File: src/rtl/msdap_pkg.sv
// rtl/msdap_pkg.sv - shared state encoding and default sizes for the MSDAP controller
package msdap_pkg;

  typedef enum logic [3:0] {
    INIT       = 4'd0,
    WAIT_RJ    = 4'd1,
    READ_RJ    = 4'd2,
    WAIT_COEFF = 4'd3,
    READ_COEFF = 4'd4,
    WAIT_INPUT = 4'd5,
    WORKING    = 4'd6,
    CLEARING   = 4'd7,
    SLEEPING   = 4'd8
  } state_t;

  localparam int RJ_COUNT_DEF    = 16;
  localparam int COEFF_COUNT_DEF = 512;
  localparam int DATA_DEPTH_DEF  = 256;
  localparam int AW_DEF          = 10;

endpackage

File: src/rtl/msdap_addr_counter.sv
// rtl/msdap_addr_counter.sv - address counter with sync clear, enable and wrap at max_val
module msdap_addr_counter #(
  parameter int AW = 10
) (
  input  logic          clk,
  input  logic          reset_n,
  input  logic          clr,
  input  logic          en,
  input  logic [AW-1:0] max_val,
  output logic [AW-1:0] cnt
);

  always_ff @(posedge clk) begin
    if (!reset_n || clr) begin
      cnt <= '0;
    end else if (en) begin
      cnt <= (cnt == max_val) ? '0 : cnt + AW'(1);
    end
  end

endmodule

File: src/rtl/msdap_main_ctrl.sv
// rtl/msdap_main_ctrl.sv - MSDAP top-level sequencer: memory sweeps, Rj/coeff load, data streaming
module msdap_main_ctrl
  import msdap_pkg::*;
#(
  parameter int RJ_COUNT    = RJ_COUNT_DEF,
  parameter int COEFF_COUNT = COEFF_COUNT_DEF,
  parameter int DATA_DEPTH  = DATA_DEPTH_DEF,
  parameter int AW          = AW_DEF
) (
  input  logic          clk,
  input  logic          reset_n,
  input  logic          frame_pulse,
  input  logic          word_valid,
  input  logic          data_zero,
  input  logic          all_zeros,
  input  logic          reset_req,
  input  logic          compute_busy,
  output logic [3:0]    state,
  output logic          in_ready,
  output logic          mem_clear_en,
  output logic [AW-1:0] clr_addr,
  output logic          rj_we,
  output logic          coeff_we,
  output logic          data_we,
  output logic [AW-1:0] wr_addr,
  output logic          compute_start,
  output logic          sleep,
  output logic          overrun
);

  localparam logic [AW-1:0] RJ_LAST    = AW'(RJ_COUNT - 1);
  localparam logic [AW-1:0] COEFF_LAST = AW'(COEFF_COUNT - 1);
  localparam logic [AW-1:0] DATA_LAST  = AW'(DATA_DEPTH - 1);

  state_t        state_q, state_d;
  logic          mem_clear_d;
  logic          sweep_done_q, sweep_done_d;
  logic          clr_last;
  logic          ptr_clr;
  logic [AW-1:0] ptr_max;

  assign state    = state_q;
  assign clr_last = mem_clear_en && (clr_addr == DATA_LAST);

  assign rj_we    = word_valid && (state_q == READ_RJ);
  assign coeff_we = word_valid && (state_q == READ_COEFF);
  // A pending soft reset beats a word arriving in the same cycle.
  assign data_we  = word_valid && !reset_req &&
                    ((state_q == WORKING) || ((state_q == SLEEPING) && !data_zero));

  assign ptr_clr = (state_q == CLEARING) ||
                   (frame_pulse && ((state_q == WAIT_RJ) || (state_q == WAIT_COEFF) ||
                                    (state_q == WAIT_INPUT)));

  // The shared pointer wraps at the last address of whichever memory is being filled,
  // so the final Rj/coeff write leaves it at zero for the next phase.
  always_comb begin
    case (state_q)
      READ_RJ:    ptr_max = RJ_LAST;
      READ_COEFF: ptr_max = COEFF_LAST;
      default:    ptr_max = DATA_LAST;
    endcase
  end

  always_comb begin
    state_d      = state_q;
    mem_clear_d  = 1'b0;
    sweep_done_d = 1'b0;
    case (state_q)
      INIT: begin
        mem_clear_d = !clr_last;
        if (clr_last) state_d = WAIT_RJ;
      end
      WAIT_RJ:    if (frame_pulse) state_d = READ_RJ;
      READ_RJ:    if (rj_we && wr_addr == RJ_LAST) state_d = WAIT_COEFF;
      WAIT_COEFF: if (frame_pulse) state_d = READ_COEFF;
      READ_COEFF: if (coeff_we && wr_addr == COEFF_LAST) state_d = WAIT_INPUT;
      WAIT_INPUT: begin
        if (reset_req)        state_d = CLEARING;
        else if (frame_pulse) state_d = WORKING;
      end
      WORKING: begin
        if (reset_req)      state_d = CLEARING;
        else if (all_zeros) state_d = SLEEPING;
      end
      SLEEPING: begin
        if (reset_req)    state_d = CLEARING;
        else if (data_we) state_d = WORKING;
      end
      CLEARING: begin
        mem_clear_d  = !sweep_done_q && !clr_last;
        sweep_done_d = sweep_done_q || clr_last;
        if (sweep_done_q && !reset_req) begin
          state_d      = WAIT_INPUT;
          sweep_done_d = 1'b0;
        end
      end
      default: state_d = INIT;
    endcase
  end

  always_ff @(posedge clk) begin
    if (!reset_n) begin
      state_q       <= INIT;
      mem_clear_en  <= 1'b0;
      sweep_done_q  <= 1'b0;
      in_ready      <= 1'b0;
      sleep         <= 1'b0;
      compute_start <= 1'b0;
      overrun       <= 1'b0;
    end else begin
      state_q       <= state_d;
      mem_clear_en  <= mem_clear_d;
      sweep_done_q  <= sweep_done_d;
      in_ready      <= (state_d != INIT) && (state_d != CLEARING);
      sleep         <= (state_d == SLEEPING);
      compute_start <= data_we;
      overrun       <= overrun || (data_we && compute_busy);
    end
  end

  msdap_addr_counter #(.AW(AW)) u_wr_ptr (
    .clk     (clk),
    .reset_n (reset_n),
    .clr     (ptr_clr),
    .en      (rj_we || coeff_we || data_we),
    .max_val (ptr_max),
    .cnt     (wr_addr)
  );

  msdap_addr_counter #(.AW(AW)) u_clr_ptr (
    .clk     (clk),
    .reset_n (reset_n),
    .clr     (1'b0),
    .en      (mem_clear_en),
    .max_val (DATA_LAST),
    .cnt     (clr_addr)
  );

endmodule

File: config.mk
export PLATFORM = ihp-sg13g2
export DESIGN_NAME = msdap_main_ctrl
export DESIGN_NICKNAME = d
export VERILOG_FILES = /design/src/rtl/msdap_pkg.sv /design/src/rtl/msdap_addr_counter.sv /design/src/rtl/msdap_main_ctrl.sv
export SDC_FILE = /design/constraint.sdc
export NUM_CORES = 1
export LEC_CHECK = 0
export ABC_AREA = 1
export BUFFER_PORTS_ARGS = -buffer_cell sg13g2_buf_1
export CAP_MARGIN = 20
export CORE_UTILIZATION = 55
export DETAILED_ROUTE_END_ITERATION = 7
export PLACE_DENSITY_LB_ADDON = 0.05
export SLEW_MARGIN = 40
export SYNTH_ARGS = -nofsm -noshare
export SYNTH_HDL_FRONTEND = slang
export SYNTH_SLANG_ARGS = --single-unit
File: constraint.sdc
create_clock -name clk -period 3.1 [get_ports clk]
set_input_delay 0.31 -clock clk [delete_from_list [all_inputs] [get_ports clk]]
set_output_delay 0.31 -clock clk [all_outputs]
set_load 0.02 [all_outputs]
File: ihp-sg13g2_excerpts/config.mk
# Excerpt of ihp-sg13g2/config.mk
# The design's config.mk overrides what is set with ?=.
export DONT_USE_CELLS += \
sg13g2_lgcp_1 \
sg13g2_sighold \
sg13g2_slgcp_1 \
sg13g2_dfrbp_2
export MIN_ROUTING_LAYER    ?= Metal2
export MAX_ROUTING_LAYER    ?= Metal5
File: ihp-sg13g2_excerpts/tech.lef
# Excerpt of ihp-sg13g2/lef/sg13g2_tech.lef
LAYER Metal2
  TYPE ROUTING ;
  DIRECTION VERTICAL ;
  PITCH 0.48 ;
  WIDTH 0.20 ;
END Metal2
LAYER Metal3
  TYPE ROUTING ;
  DIRECTION HORIZONTAL ;
  PITCH 0.42 ;
  WIDTH 0.20 ;
END Metal3
LAYER Metal4
  TYPE ROUTING ;
  DIRECTION VERTICAL ;
  PITCH 0.48 ;
  WIDTH 0.20 ;
END Metal4
LAYER Metal5
  TYPE ROUTING ;
  DIRECTION HORIZONTAL ;
  PITCH 0.42 ;
  WIDTH 0.20 ;
END Metal5
# Excerpt of ihp-sg13g2/lef/sg13g2_stdcell.lef
SITE CoreSite
  CLASS CORE ;
  SIZE 0.48 BY 3.78 ;
END CoreSite
File: ihp-sg13g2_excerpts/setRC.tcl
# Excerpt of ihp-sg13g2/setRC.tcl
# kohm/um and pF/um, for estimates until the routed wires are extracted.
set_layer_rc -layer Metal2 -resistance 2.53519E-03 -capacitance 1.69121E-04
set_layer_rc -layer Metal3 -resistance 1.54329E-03 -capacitance 1.82832E-04
set_layer_rc -layer Metal4 -resistance 6.31424E-04 -capacitance 1.66454E-04
set_layer_rc -layer Metal5 -resistance 6.84051E-04 -capacitance 8.57431E-05
set_wire_rc -signal -resistance 2.07259E-03 -capacitance 1.73072E-04
set_wire_rc -clock -resistance 2.48603E-03 -capacitance 1.44812E-04
File: ihp-sg13g2_excerpts/cells.lib
/* An excerpt, not the whole library; the values are those that the flow read. Cells: for some kinds
   of gate, the type with the most instances after synthesis of run 1. It also covers part of the
   worst setup path after synthesis of run 1. Delay tables are given for some arcs of that path. The
   other tables are samples, cut to their first index points. Other cells, attributes and tables are
   omitted. */
/* ihp-sg13g2/lib/sg13g2_stdcell_typ_1p20V_25C.lib */
library (sg13g2_stdcell_typ_1p20V_25C) {
  delay_model : table_lookup;
  capacitive_load_unit (1,pf);
  leakage_power_unit : "1pW";
  time_unit : "1ns";
  voltage_unit : "1V";
  nom_temperature : 25;
  nom_voltage : 1.2;
  operating_conditions (sg13g2_stdcell_typ_1p20V_25C) {
    process : 1;
    temperature : 25;
    voltage : 1.2;
  }
  power_lut_template (POWER_7x7ds1) {
    variable_1 : input_transition_time;
    variable_2 : total_output_net_capacitance;
  }
  lu_table_template (TIMING_DELAY_7x7ds1) {
    variable_1 : input_net_transition;
    variable_2 : total_output_net_capacitance;
  }
  power_lut_template (passive_POWER_7x1ds1) {
    variable_1 : input_transition_time;
  }
  cell (sg13g2_dfrbpq_1) {
    area : 48.9888;
    cell_leakage_power : 510.516;
    pin (Q) {
      direction : "output";
      function : "IQ";
    }
    pin (CLK) {
      direction : "input";
      capacitance : 0.00276968;
      rise_capacitance : 0.00296935;
      fall_capacitance : 0.00253673;
      internal_power () {
        rise_power (passive_POWER_7x1ds1) {
          index_1 ("0.0186, 0.0966");
          values ( \
            "0.0110468, 0.0106605" \
          );
        }
      }
    }
    pin (D) {
      direction : "input";
      capacitance : 0.00141962;
      rise_capacitance : 0.00140953;
      fall_capacitance : 0.00142972;
    }
    pin (RESET_B) {
      direction : "input";
      capacitance : 0.00508666;
      rise_capacitance : 0.00509659;
      fall_capacitance : 0.00507838;
    }
    ff (IQ,IQN) {
      clear : "RESET_B'";
      clocked_on : "CLK";
      next_state : "D";
    }
  }
  cell (sg13g2_inv_1) {
    area : 5.4432;
    cell_leakage_power : 63.0032;
    pin (Y) {
      direction : "output";
      function : "!(A)";
    }
    pin (A) {
      direction : "input";
      capacitance : 0.00286745;
      rise_capacitance : 0.0029192;
      fall_capacitance : 0.00281571;
    }
  }
  cell (sg13g2_inv_4) {
    area : 10.8864;
    pin (Y) {
      direction : "output";
      function : "!(A)";
      timing () {
        related_pin : "A";
        timing_sense : negative_unate;
        timing_type : combinational;
        cell_rise (TIMING_DELAY_7x7ds1) {
          index_1 ("0.0186, 0.0966, 0.174, 0.3294, 0.6408, 1.263, 2.5074");
          index_2 ("0.001, 0.0936, 0.156, 0.2592, 0.432, 0.72, 1.2");
          values ( \
            "0.01671, 0.0844096, 0.127816, 0.19952, 0.319393, 0.519524, 0.852236", \
            "0.031066, 0.126824, 0.17191, 0.243966, 0.363921, 0.563875, 0.897199", \
            "0.0379709, 0.16034, 0.210845, 0.285806, 0.406411, 0.6062, 0.939507", \
            "0.0459545, 0.212193, 0.275806, 0.363018, 0.491678, 0.694287, 1.02737", \
            "0.0547583, 0.287164, 0.373185, 0.487323, 0.642389, 0.864387, 1.20605", \
            "0.0626853, 0.384039, 0.507319, 0.662527, 0.868879, 1.14411, 1.53181", \
            "0.0663318, 0.503964, 0.678712, 0.903827, 1.19042, 1.56368, 2.05668" \
          );
        }
      }
    }
    pin (A) {
      direction : "input";
      capacitance : 0.0112211;
      rise_capacitance : 0.0114223;
      fall_capacitance : 0.0110198;
    }
  }
  cell (sg13g2_nand2_1) {
    area : 7.2576;
    cell_leakage_power : 81.2456;
    pin (Y) {
      direction : "output";
      function : "!(A*B)";
    }
    pin (A) {
      direction : "input";
      capacitance : 0.00288593;
      rise_capacitance : 0.00292764;
      fall_capacitance : 0.00284422;
    }
    pin (B) {
      direction : "input";
      capacitance : 0.00297812;
      rise_capacitance : 0.00309603;
      fall_capacitance : 0.0028602;
    }
  }
  cell (sg13g2_nor2_1) {
    area : 7.2576;
    cell_leakage_power : 82.9235;
    pin (Y) {
      direction : "output";
      function : "!(A+B)";
      internal_power () {
        related_pin : "B";
        rise_power (POWER_7x7ds1) {
          index_1 ("0.0186, 0.0966");
          index_2 ("0.001, 0.0234");
          values ( \
            "0.00214703, 0.00254861", \
            "0.00206685, 0.00230515" \
          );
        }
      }
    }
    pin (A) {
      direction : "input";
      capacitance : 0.00304068;
      rise_capacitance : 0.00301218;
      fall_capacitance : 0.00306918;
    }
    pin (B) {
      direction : "input";
      capacitance : 0.00291906;
      rise_capacitance : 0.00299277;
      fall_capacitance : 0.00284534;
    }
  }
  cell (sg13g2_nor2_2) {
    area : 10.8864;
    pin (Y) {
      direction : "output";
      function : "!(A+B)";
      timing () {
        related_pin : "B";
        timing_sense : negative_unate;
        timing_type : combinational;
        cell_fall (TIMING_DELAY_7x7ds1) {
          index_1 ("0.0186, 0.0966, 0.174, 0.3294, 0.6408, 1.263, 2.5074");
          index_2 ("0.001, 0.0234, 0.039, 0.0648, 0.108, 0.18, 0.3");
          values ( \
            "0.0197571, 0.0476104, 0.0650549, 0.0937577, 0.141823, 0.221673, 0.354802", \
            "0.0386333, 0.0870498, 0.10944, 0.141944, 0.191559, 0.271936, 0.405015", \
            "0.0485818, 0.112864, 0.141504, 0.180362, 0.23623, 0.320312, 0.454285", \
            "0.060578, 0.150354, 0.188545, 0.239802, 0.308881, 0.40617, 0.549165", \
            "0.0757694, 0.202549, 0.257308, 0.327136, 0.420615, 0.5438, 0.714947", \
            "0.0931214, 0.270547, 0.349765, 0.451501, 0.580804, 0.751288, 0.973879", \
            "0.108972, 0.352664, 0.46555, 0.612956, 0.803258, 1.04346, 1.35258" \
          );
        }
      }
    }
    pin (A) {
      direction : "input";
      capacitance : 0.00580332;
      rise_capacitance : 0.0057576;
      fall_capacitance : 0.00584904;
    }
    pin (B) {
      direction : "input";
      capacitance : 0.00560432;
      rise_capacitance : 0.00575112;
      fall_capacitance : 0.00545751;
    }
  }
}
; Use of the excerpt's cells after synthesis of run 1
[synth_cell_usage]
columns = cell, count, total_area_um2
row1 = nor2_1, 48, 348.4
row2 = nand2_1, 41, 297.6
row3 = dfrbpq_1, 29, 1420.7
row4 = inv_1, 25, 136.1
row5 = nor2_2, 8, 87.1
row6 = inv_4, 1, 10.9
row7 = other types (20), 80, 794.7
row8 = total, 232, 3095.3

; Worst setup path after synthesis of run 1, arc by arc
; OpenSTA, ideal clock, no wires.
[synth_path_start]
path_kind = flip-flop to flip-flop
launch_clock_arrival_ns = 0.0000
[synth_arcs]
columns = cell, arc, edges, input_slew_ns, fanout, load_pF, arc_delay_ns
row1 = dfrbpq_1, CLK->Q, rise->rise, 0.0000, 8, 0.0471, 0.2784
row2 = inv_2, A->Y, rise->fall, 0.1982, 2, 0.0085, 0.0634
row3 = nor2_2, B->Y, fall->rise, 0.0468, 2, 0.0116, 0.0732
row4 = nand2_2, A->Y, rise->fall, 0.0766, 4, 0.0114, 0.0697
row5 = nor2_1, B->Y, fall->rise, 0.0554, 3, 0.0287, 0.2150
row6 = nor2_2, B->Y, rise->fall, 0.2503, 1, 0.0055, 0.0698
row7 = nand2_2, B->Y, fall->rise, 0.0529, 8, 0.0319, 0.0852
row8 = nand2_2, A->Y, rise->fall, 0.0821, 3, 0.0173, 0.0866
row9 = inv_4, A->Y, fall->rise, 0.0721, 4, 0.0175, 0.0421
row10 = nor2_1, B->Y, rise->fall, 0.0346, 1, 0.0054, 0.0375
row11 = nor3_2, C->Y, fall->rise, 0.0497, 1, 0.0014, 0.0574
[synth_capture]
arrival_ns = 1.0784
t_required_ns = 2.9742
setup_slack_ns = 1.8958

==> results.md, run 1 <==
* Total wire length at 5440 um
* RSZ-0062 raised after global routing: false
* Worst-path cell chain: inv_2 > nor2_2 > nand2_2 > a21oi_1 > nand2_2 > inv_1 > buf_1
* HPWL Detailed at 4470 um
* WHS at about 0.28 ns
* Worst setup path start: state[1]
* Worst Path Buf+Inv at 3
* P&R area growth vs syn at 20.5%
* Rows at 19
* Post-synth top flop: dfrbpq_1
* Vias in the first global route at approximately 1700
* Max-capacitance violation count at 0
* Final Wtd Congestion at around 0.48
* Synth cell types at 26
* I/O Pins at 40
* Static Leak at about 110 nW
* Mapped Cells at roughly 230
* CP dominant cell by count: nand2_2
* H-tree levels at 3
* CTS Buf Count at 9
* Nature of the critical path startpoint: register
* Crit end category: output pin
* Setup_tns at 0 ns
* Largest net degree at the start of global routing at 9
* Wire length on Metal2 at 2740 um
* Total number of vias at 1601
* Area leader, netlist: dfrbpq_1
* Status: finished clean
* Synth area leaders: dfrbpq_1, nor2_1, nand2_1
* Crit path max-delay family: flip-flops
* Critical path required time at 2.79 ns
* Synth top cells by count: nor2_1, nand2_1, dfrbpq_1
* Yosys reg bits at 29
* Sequential fraction of the synthesis area at 0.459
* Post-CTS Setup Bufs at 0
* Clock Path Buffers at 2
* Period utilization at 0.467
* Slowest CP cell: dfrbpq_1
* Slew @ Worst Pin at ~0.25 ns
* Share of layout cells above drive strength 1 at 0.113
* Synth top area share at 0.459
* Non-Filler Instances at between 300 and 400
* Slew Limit Fails at 0
* Netlist Area Pre-Place at roughly 3100 um2
* Maximum vdd drop at about 1600 uV
* Post_cts resized at 0
* Final nets at around 320
* Drt wl/cell at about 17 um
* PortBufs at 39
* DRT Pass-1 Iters at 4
* Max-fanout violation count at 0
* Antenna Nets Post-Route at 0
* CTS tree: done
* WP data arrival at 1.14 ns
* Tapcell Cnt at 0
* Synthesis Warnings at 1
* Crit-path max FO at 8
* FILL cells at 277
* Root buffer cell: buf_4
* Initial core utilization at 0.579
* Initial antenna violation count at 0
* Most numerous cell in the Yosys netlist: nor2_1
* Power Dens Cells at 196 nW/um2
* Global-route wire length before repair at roughly 9000 um
* Chip Height at 110 um
* Final antenna diode count at 0
* Avg Inst Size Synth at 13.3 um2
* Inst Count DP at between 200 and 300
* CTS hold repair buffers at 0
* DRC Markers at 0
* Core area at ~5300 um2
* Worst hold path class: primary input to register
* Die Footprint at 12100 um2
* Iteration-0 DRC Markers at 52
* Grt ovf at 0
* Die width at around 110 um
* RR Startpoint: state[1]
* Worst stage delay on the critical path at 0.28 ns
* Layout Skew at 0.00408 ns
* Clock Sinks at 29
* Metal4 wire length at approximately 80 um
* Crit path kind: register to output pin
* Post-DR vias/cell at 5.15
* Min Tclk post-route at between 1 and 1.5 ns
* Global-route usage over all layers at 0.0675
* Final setup fails at 0
* Worst-Skew Late Latency at 0.22 ns
* Max Freq at slightly below 700 MHz
* Slew headroom at 0.899
* Min-delay src: compute_busy
* Final Hold Vio Count at 0
* DR WL Metal3 at ~2600 um
* Worst-path clk slew at roughly 0.040 ns
## path summary, 6_finish.rpt
path	to	slack [ns]	cells past startpoint
max	data_we	1.65	7
min reg2reg	overrun	0.28	2
min	overrun	0.28	3
max reg2reg	u_wr_ptr.cnt[8]	1.86	10
## area by class of cell
class	count	area [um2]	area share
clock buffers	9	131	0.0350
clock inverters	3	16.3	0.00438
inverters	30	176	0.0472
multi-input cells	170	1480	0.396
flip-flops and latches	29	1420	0.381
tie cells	29	210	0.0564
repair buffers	41	298	0.0798
## routing by layer
layer / vias up / part of all wire / global-route usage
Metal5: - / 0 / 0
Metal4: 0 / 0.015 / 0
Metal1: 886 / - / -
Metal2: 695 / 0.50 / 0.159
Metal3: 20 / 0.48 / 0.116
## cell families (layout without fill, tap and decap cells)
kind of cell,after synthesis,in the layout,synth area share
AOI/OAI and AO/OA,19,19,0.0615
DFF,29,29,0.459
buffers and inverters,32,83,0.0615
other,1,29,0.00234
and+or+nand+nor,149,149,0.406
xor gates and xnor gates,2,2,0.00938
## worst register-to-register path: stages, from the launching register on
cell and delay, ns:
dfrbpq_1 0.28, inv_2 0.07, nor2_2 0.08, nand2_2 0.09
a21oi_1 0.11, nand2_2 0.10, nand2_2 0.11, nand2_2 0.10
inv_4 0.05, a21oi_2 0.06, nor2_2 0.06
## placed cells by master (no fill, tap or decap), types with 9 or more instances in the layout
cell type  count
a21oi_1        9
buf_1         41
buf_4          9
dfrbpq_1      29
inv_1         28
nand2_1       41
nand3_1       12
nor2_1        48
nor3_1        16
tiehi         29
## state kept, by name, indices dropped and copies added, names as in the netlist
signal         count
u_clr_ptr.cnt     10
u_wr_ptr.cnt      10
state              3
compute_start      1
in_ready           1
mem_clear_en       1
overrun            1
sleep              1
sweep_done_q       1
## per-stage QoR
step	utilization	power [W]	area (um2)	setup slack [ns]
floorplan	-	0.000529	3300	1.90
global placement	0.670	0.000537	3580	1.89
detailed placement	0.670	0.000537	3580	1.89
CTS	0.698	0.000735	3730	1.65
global route	0.698	0.000754	3730	1.56
finish	0.698	0.000731	3730	1.65
## report_power, final
group | total, W | switching [W] | internal (W)
logic | 0.0000214 | 0.0000156 | 0.00000578
clock network | 0.000199 | 0.0000905 | 0.000109
registers | 0.000510 | 0.00000172 | 0.000508
No activity file was read; power rests on OpenSTA's default activity.
==> inputs of run 2 (changes only) <==
--- a/config.mk
+++ b/config.mk
@@ -8,7 +8,7 @@
 export ABC_AREA = 1
 export BUFFER_PORTS_ARGS = -buffer_cell sg13g2_buf_1
 export CAP_MARGIN = 20
-export CORE_UTILIZATION = 55
+export CORE_UTILIZATION = 50
 export DETAILED_ROUTE_END_ITERATION = 7
 export PLACE_DENSITY_LB_ADDON = 0.05
 export SLEW_MARGIN = 40
==> constraint.sdc (replaced) <==
create_clock -name clk -period 1.15 [get_ports clk]
set_input_delay 0.115 -clock clk [delete_from_list [all_inputs] [get_ports clk]]
set_output_delay 0.115 -clock clk [all_outputs]
set_load 0.02 [all_outputs]
==> results.md, run 2 (same netlist as run 1, synthesis figures left out) <==
* Final WS setup at -0.00466 ns (was 1.65 ns)
* Global-route usage over all layers at 0.0695 (was 0.0675)
* Total number of vias at 1740 (was 1601)
* Iteration-0 DRC Markers at 58 (was 52)
* Commonest non-fill, non-tap cell in the layout: buf_1 (was nor2_1)
* Worst R2R Path Depth at 10 (unchanged)
* Die width at 114 um (was 110 um)
* Final Cell Area at 4150 um2 (was 3730 um2)
* Worst-path clk slew at 0.04 ns (about the same)
* Worst stage delay on the critical path at 0.21 ns (was 0.28 ns)
* Die Footprint at 12900 um2 (was 12100 um2)
* DRT Pass-1 Iters at 4 (unchanged)
* Clock Path Buffers at 2 (unchanged)
* Slowest CP cell: dfrbpq_2 (was dfrbpq_1)
* RR Startpoint: sleep (was state[1])
* Antenna Nets Post-Route at 0 (unchanged)
* Max-fanout violation count at 0 (unchanged)
* H-tree levels at 3 (unchanged)
* Drt wl/cell at 17.5 um (about the same)
* WP data arrival at 1.04 ns (was 1.14 ns)
* DR WL Metal3 at 2790 um (was 2620 um)
* Wire length on Metal2 at 3220 um (was 2740 um)
* Global-route wire length before repair at 9810 um (was 9020 um)
* Largest net degree at the start of global routing at 9 (unchanged)
* P&R area growth vs syn at 34.1% (was 20.5%)
* FF-to-FF End: u_wr_ptr.cnt[4] (was u_wr_ptr.cnt[8])
* Max Freq at between 800 and 900 MHz
* Reg-to-reg slack, setup at 0.01 ns (was 1.86 ns)
* Dpl cell area at 3710 um2 (was 3580 um2)
* Static Leak at 125 nW (was 115 nW)
* Final nets at 356 (was 318)
* Grt ovf at 0 (unchanged)
* Min-delay src: compute_busy (unchanged)
* Power Total at 0.00198 W (was 0.000731 W)
* CTS hold repair buffers at 0 (unchanged)
* Slew @ Worst Pin at 0.170 ns (was 0.253 ns)
* Core area at 5910 um2 (was 5340 um2)
* Final antenna diode count at 0 (unchanged)
* Nature of the critical path startpoint: register (unchanged)
* Rows at 20 (was 19)
* Critical path required time at 1.03 ns (was 2.79 ns)
* DRC Markers at 0 (unchanged)
* Vias in the first global route at 1763 (was 1657)
* Initial core utilization at 0.523 (was 0.579)
* RSZ-0062 raised after global routing: true (was false)
* Slew Limit Fails at 0 (unchanged)
* Metal4 wire length at 118 um (was 81 um)
* Slew headroom at 0.932 (was 0.899)
* Root buffer cell: buf_4 (unchanged)
* Final Hold Vio Count at 0 (unchanged)
* Post-DR vias/cell at 4.99 (was 5.15)
* Inst Count DP at 316 (was 299)
* HPWL Detailed at 4630 um (was 4470 um)
* Maximum vdd drop at 11300 uV (was 1640 uV)
* Share of layout cells above drive strength 1 at 0.195 (was 0.113)
* Initial antenna violation count at 0 (unchanged)
* Commonest cells after routing, fill and taps aside: buf_1, nor2_1, nand2_1, tiehi, inv_1 (was nor2_1, nand2_1, buf_1, dfrbpq_1, tiehi)
* Crit-path max FO at 4 (was 8)
* Status: complete, but fails checks (was finished clean)
* Worst-Skew Late Latency at 0.22 ns (about the same)
* PortBufs at 39 (unchanged)
* Final Wtd Congestion at 0.468 (was 0.484)
* FILL cells at 323 (was 277)
* Layout Skew at 0.00297 ns (was 0.00408 ns)
* Tapcell Cnt at 0 (unchanged)
* Worst-path cell chain: inv_1 > nor2_2 > nand2_2 > a21oi_2 > nand2_2 > buf_8 > inv_8 > buf_8 (was inv_2 > nor2_2 > nand2_2 > a21oi_1 > nand2_2 > inv_1 > buf_1)
* Crit end category: output pin (unchanged)
* Top sig layer: Metal4 (unchanged)
* Final setup fails at 1 (was 0)
* Hold Crit Depth at 3 (unchanged)
* Chip Height at 114 um (was 110 um)
* Min Tclk post-route at around 1.2 ns
* Crit path kind: register to output pin (unchanged)
* I/O Pins at 40 (unchanged)
* CTS tree: done (unchanged)
* CTS Buf Count at 9 (unchanged)
* Max-capacitance violation count at 0 (unchanged)
* Worst hold path class: primary input to register (unchanged)
* Hold endpoint: overrun (unchanged)
* Period utilization at 1.00
* Total wire length at 6120 um (was 5440 um)
* Failing checks: negative setup slack
* Power Dens Cells at 477 nW/um2 (was 196 nW/um2)
* Setup_tns at -0.00466 ns (was 0 ns)
* Non-Filler Instances at 349 (was 311)
* Clock Sinks at 29 (unchanged)
-- run 2: layer usage --
metal   track usage  vias to the layer above
Metal5            0                        -
Metal4            0                        0
Metal3        0.116                       32
Metal2        0.167                      745
Metal1            -                      963
-- run 2: how the worst max path moves through the flow --
| stage | startpoint | endpoint | slack, ns | cells after the start |
|---|---|---|---|---|
| floorplan | state[2] | u_wr_ptr.cnt[4] | 0.006 | 10 |
| global placement | state[2] | u_wr_ptr.cnt[6] | -0.01 | 9 |
| detailed placement | state[2] | u_wr_ptr.cnt[4] | -0.03 | 10 |
| CTS | sleep | data_we | -0.009 | 8 |
| global route | sleep | data_we | -0.06 | 8 |
| finish | sleep | data_we | -0.005 | 8 |
-- run 2: worst max-delay path, delay by kind of cell, from the launching register on --
family / cells / cell delay, ns
simple gates: 3 / 0.25
flops: 1 / 0.21
buf+inv: 4 / 0.26
compound gates: 1 / 0.10
-- run 2: layout make-up --
type	instances	area, um2	share of cell area
Multi-Input combinational cell	170	1560	0.376
Sequential cell	29	1430	0.344
Timing Repair Buffer	79	617	0.149
Tie cell	29	210	0.0507
Inverter	30	189	0.0455
Clock buffer	9	131	0.0315
Clock inverter	3	16.3	0.00394
-- run 2: report_power, final --
part	switching, W	internal, W	total (W)
Combinational	0.0000472	0.0000207	0.0000679
Clock	0.000244	0.000293	0.000537
Sequential	0.00000422	0.00137	0.00138
Total	0.000296	0.00168	0.00198
-- run 2: stage by stage --
step                       util  hold slack, ns  setup WS, ns
after global routing      0.702          0.0770       -0.0633
final                     0.702          0.0848      -0.00466
after detailed placement  0.627           0.279       -0.0281
after CTS                 0.666          0.0828      -0.00899
after global placement    0.627           0.270       -0.0113
after floorplan               -           0.201       0.00568
-- run 2: repair_timing --
action | in CTS | in global routing
resized for setup | 8 | 27
endpoints found under the hold margin | 0 | 0
pin swaps | 4 | 12
setup buffers | 9 | 12
endpoints found under the setup margin | 9 | 14
==> inputs of run 3 (changes only) <==
==> constraint.sdc (replaced) <==
create_clock -name clk -period 1.05 [get_ports clk]
set_input_delay 0.105 -clock clk [delete_from_list [all_inputs] [get_ports clk]]
set_output_delay 0.105 -clock clk [all_outputs]
set_load 0.02 [all_outputs]
==> results.md, run 3 (same netlist as run 1, synthesis figures left out) <==
* Max-capacitance violation count at 0 (unchanged)
* Grt ovf at 0 (unchanged)
* Die width at 114 um (unchanged)
* Total number of vias at 1814 (was 1740)
* Final WS setup at -0.0560 ns (was -0.00466 ns)
* Max-fanout violation count at 0 (unchanged)
* DRT Pass-1 Iters at 4 (unchanged)
* P&R area growth vs syn at 40.9% (was 34.1%)
* Rows at 20 (unchanged)
* Slew @ Worst Pin at 0.170 ns (about the same)
* Vias in the first global route at 1900 (was 1763)
* Final Wtd Congestion at 0.476 (was 0.468)
* Final Cell Area at 4360 um2 (was 4150 um2)
* Inst Count DP at 338 (was 316)
* Clock Sinks at 29 (unchanged)
* Layout Skew at 0.00596 ns (was 0.00297 ns)
* Initial antenna violation count at 0 (unchanged)
* Worst stage delay on the critical path at 0.22 ns (was 0.21 ns)
* Status: complete, but fails checks (unchanged)
* Iteration-0 DRC Markers at 49 (was 58)
* Nature of the critical path startpoint: register (unchanged)
* Crit path kind: register to register (was register to output pin)
* Power Total at 0.00222 W (was 0.00198 W)
* RSZ-0062 raised after global routing: true (unchanged)
* Critical path required time at 1.15 ns (was 1.03 ns)
* Clock network fraction of total power at 0.286 (was 0.271)
* Commonest cells after routing, fill and taps aside: buf_1, nor2_1, nand2_1, tiehi, inv_1 (unchanged)
* Initial core utilization at 0.523 (unchanged)
* Slew headroom at 0.932 (about the same)
* Core area at 5910 um2 (unchanged)
* P_sw at 0.000342 W (was 0.000296 W)
* Root buffer cell: buf_4 (unchanged)
* Global-route usage over all layers at 0.0734 (was 0.0695)
* Crit path max-delay family: simple AND/OR/NAND/NOR gates (was buffers and inverters)
* Failing checks: negative setup slack (unchanged)
* Final antenna diode count at 0 (unchanged)
* Share of layout cells above drive strength 1 at 0.223 (was 0.195)
* Total wire length at 6460 um (was 6120 um)
* Antenna Nets Post-Route at 0 (unchanged)
* HPWL Detailed at 4880 um (was 4630 um)
* WP data arrival at 1.21 ns (was 1.04 ns)
* Chip Height at 114 um (unchanged)
* Crit-path max FO at 7 (was 4)
* Tapcell Cnt at 0 (unchanged)
* H-tree levels at 3 (unchanged)
* DRC Markers at 0 (unchanged)
* Worst-path cell chain: nor2_2 > buf_2 > nand2_2 > nor2_2 > nor2_2 > nand2_2 > nand2_2 > o21ai_1 > nor2_2 (was inv_1 > nor2_2 > nand2_2 > a21oi_2 > nand2_2 > buf_8 > inv_8 > buf_8)
* Worst-path clk slew at 0.04 ns (about the same)
* Worst Path Buf+Inv at 1 (was 4)
* CTS Buf Count at 9 (unchanged)
* Power Dens Cells at 509 nW/um2 (was 477 nW/um2)
* Worst hold path class: primary input to register (unchanged)
* Setup_tns at -0.420 ns (was -0.00466 ns)
* Sw Share at 0.154 (was 0.149)
* Drt wl/cell at 17.3 um (was 17.5 um)
* Clock Path Buffers at 2 (unchanged)
* I/O Pins at 40 (unchanged)
* CTS tree: done (unchanged)
* Slowest CP cell: dfrbpq_2 (unchanged)
* Slew Limit Fails at 0 (unchanged)
* Non-Filler Instances at 373 (was 349)
* Die Footprint at 12900 um2 (unchanged)
* Sequential power share at 0.677 (was 0.694)
* Final Hold Vio Count at 0 (unchanged)
* CP dominant cell by count: nor2_2
* Max Freq at 904 MHz
* Post-DR vias/cell at 4.86 (was 4.99)
* Maximum vdd drop at 8410 uV (was 11300 uV)
* Worst-Skew Late Latency at 0.22 ns (about the same)
* Int Power at 0.00188 W (was 0.00168 W)
* Static Leak at 115 nW (was 125 nW)
* Crit end category: register (was output pin)
* Min Tclk post-route at between 1 and 1.5 ns
* Final nets at 377 (was 356)
* Period utilization at 1.05
* Final setup fails at 12 (was 1)
* Global-route wire length before repair at 10400 um (was 9810 um)
* Dpl cell area at 3890 um2 (was 3710 um2)
* PortBufs at 39 (unchanged)
* Largest net degree at the start of global routing at 9 (unchanged)
* Combinational share of power at 0.037 (was 0.034)
* Commonest non-fill, non-tap cell in the layout: buf_1 (unchanged)
-- run 3: cell type report --
| type | count | area [um2] |
|---|---|---|
| fill | 305 | 1550 |
| clock buffer | 12 | 152 |
| timing repair buffer | 100 | 786 |
| multi-input combinational | 170 | 1580 |
| inverter | 30 | 185 |
| sequential | 29 | 1430 |
| clock inverter | 3 | 16.3 |
| tie | 29 | 210 |
-- run 3: worst paths after layout --
check        slack, ns  cells after the start         endpoint    startpoint
max              -0.06                      9  u_wr_ptr.cnt[7]      state[0]
min               0.07                      3          overrun  compute_busy
max reg2reg      -0.06                      9  u_wr_ptr.cnt[7]      state[0]
min reg2reg       0.28                      2          overrun       overrun
-- run 3: power by group through the flow --
| stage | registers (W) | logic, W | clock network, W |
|---|---|---|---|
| floorplan | 0.00153 | 0.0000351 | 0 |
| detailed placement | 0.00152 | 0.0000723 | 0 |
| global route | 0.00150 | 0.0000923 | 0.000707 |
| global placement | 0.00152 | 0.0000721 | 0 |
| finish | 0.00150 | 0.0000812 | 0.000636 |
| CTS | 0.00150 | 0.0000779 | 0.000654 |
-- run 3: metal layers --
metal | GRT usage | vias up | wire length (um)
Metal4 | 0 | 0 | 55
Metal5 | 0 | - | 0
Metal3 | 0.123 | 15 | 2950
Metal2 | 0.177 | 795 | 3450
Metal1 | - | 1004 | -
-- run 3: worst min-delay path: cells and delay by family --
kind                   cells  cell delay, ns
buffers and inverters      1            0.05
AO/OA/AOI/OAI              1            0.07
AND/OR/NAND/NOR            1            0.03
-- run 3: repair_timing --
item / 4_1_cts / 5_1_grt
setup buffers: 13 / 8
endpoints found under the setup margin: 11 / 21
gates resized for setup: 20 / 21
pin swaps: 15 / 16
hold buffers: 0 / 0
-- run 3: per-stage QoR --
| step | hold WS [ns] | worst slack, ns | utilization |
|---|---|---|---|
| after detailed placement | 0.276 | -0.0636 | 0.657 |
| after floorplan | 0.191 | -0.00533 | - |
| after CTS | 0.0685 | -0.0635 | 0.715 |
| final | 0.0739 | -0.0560 | 0.737 |
| after global placement | 0.279 | -0.0259 | 0.657 |
| after global routing | 0.0618 | -0.135 | 0.737 |
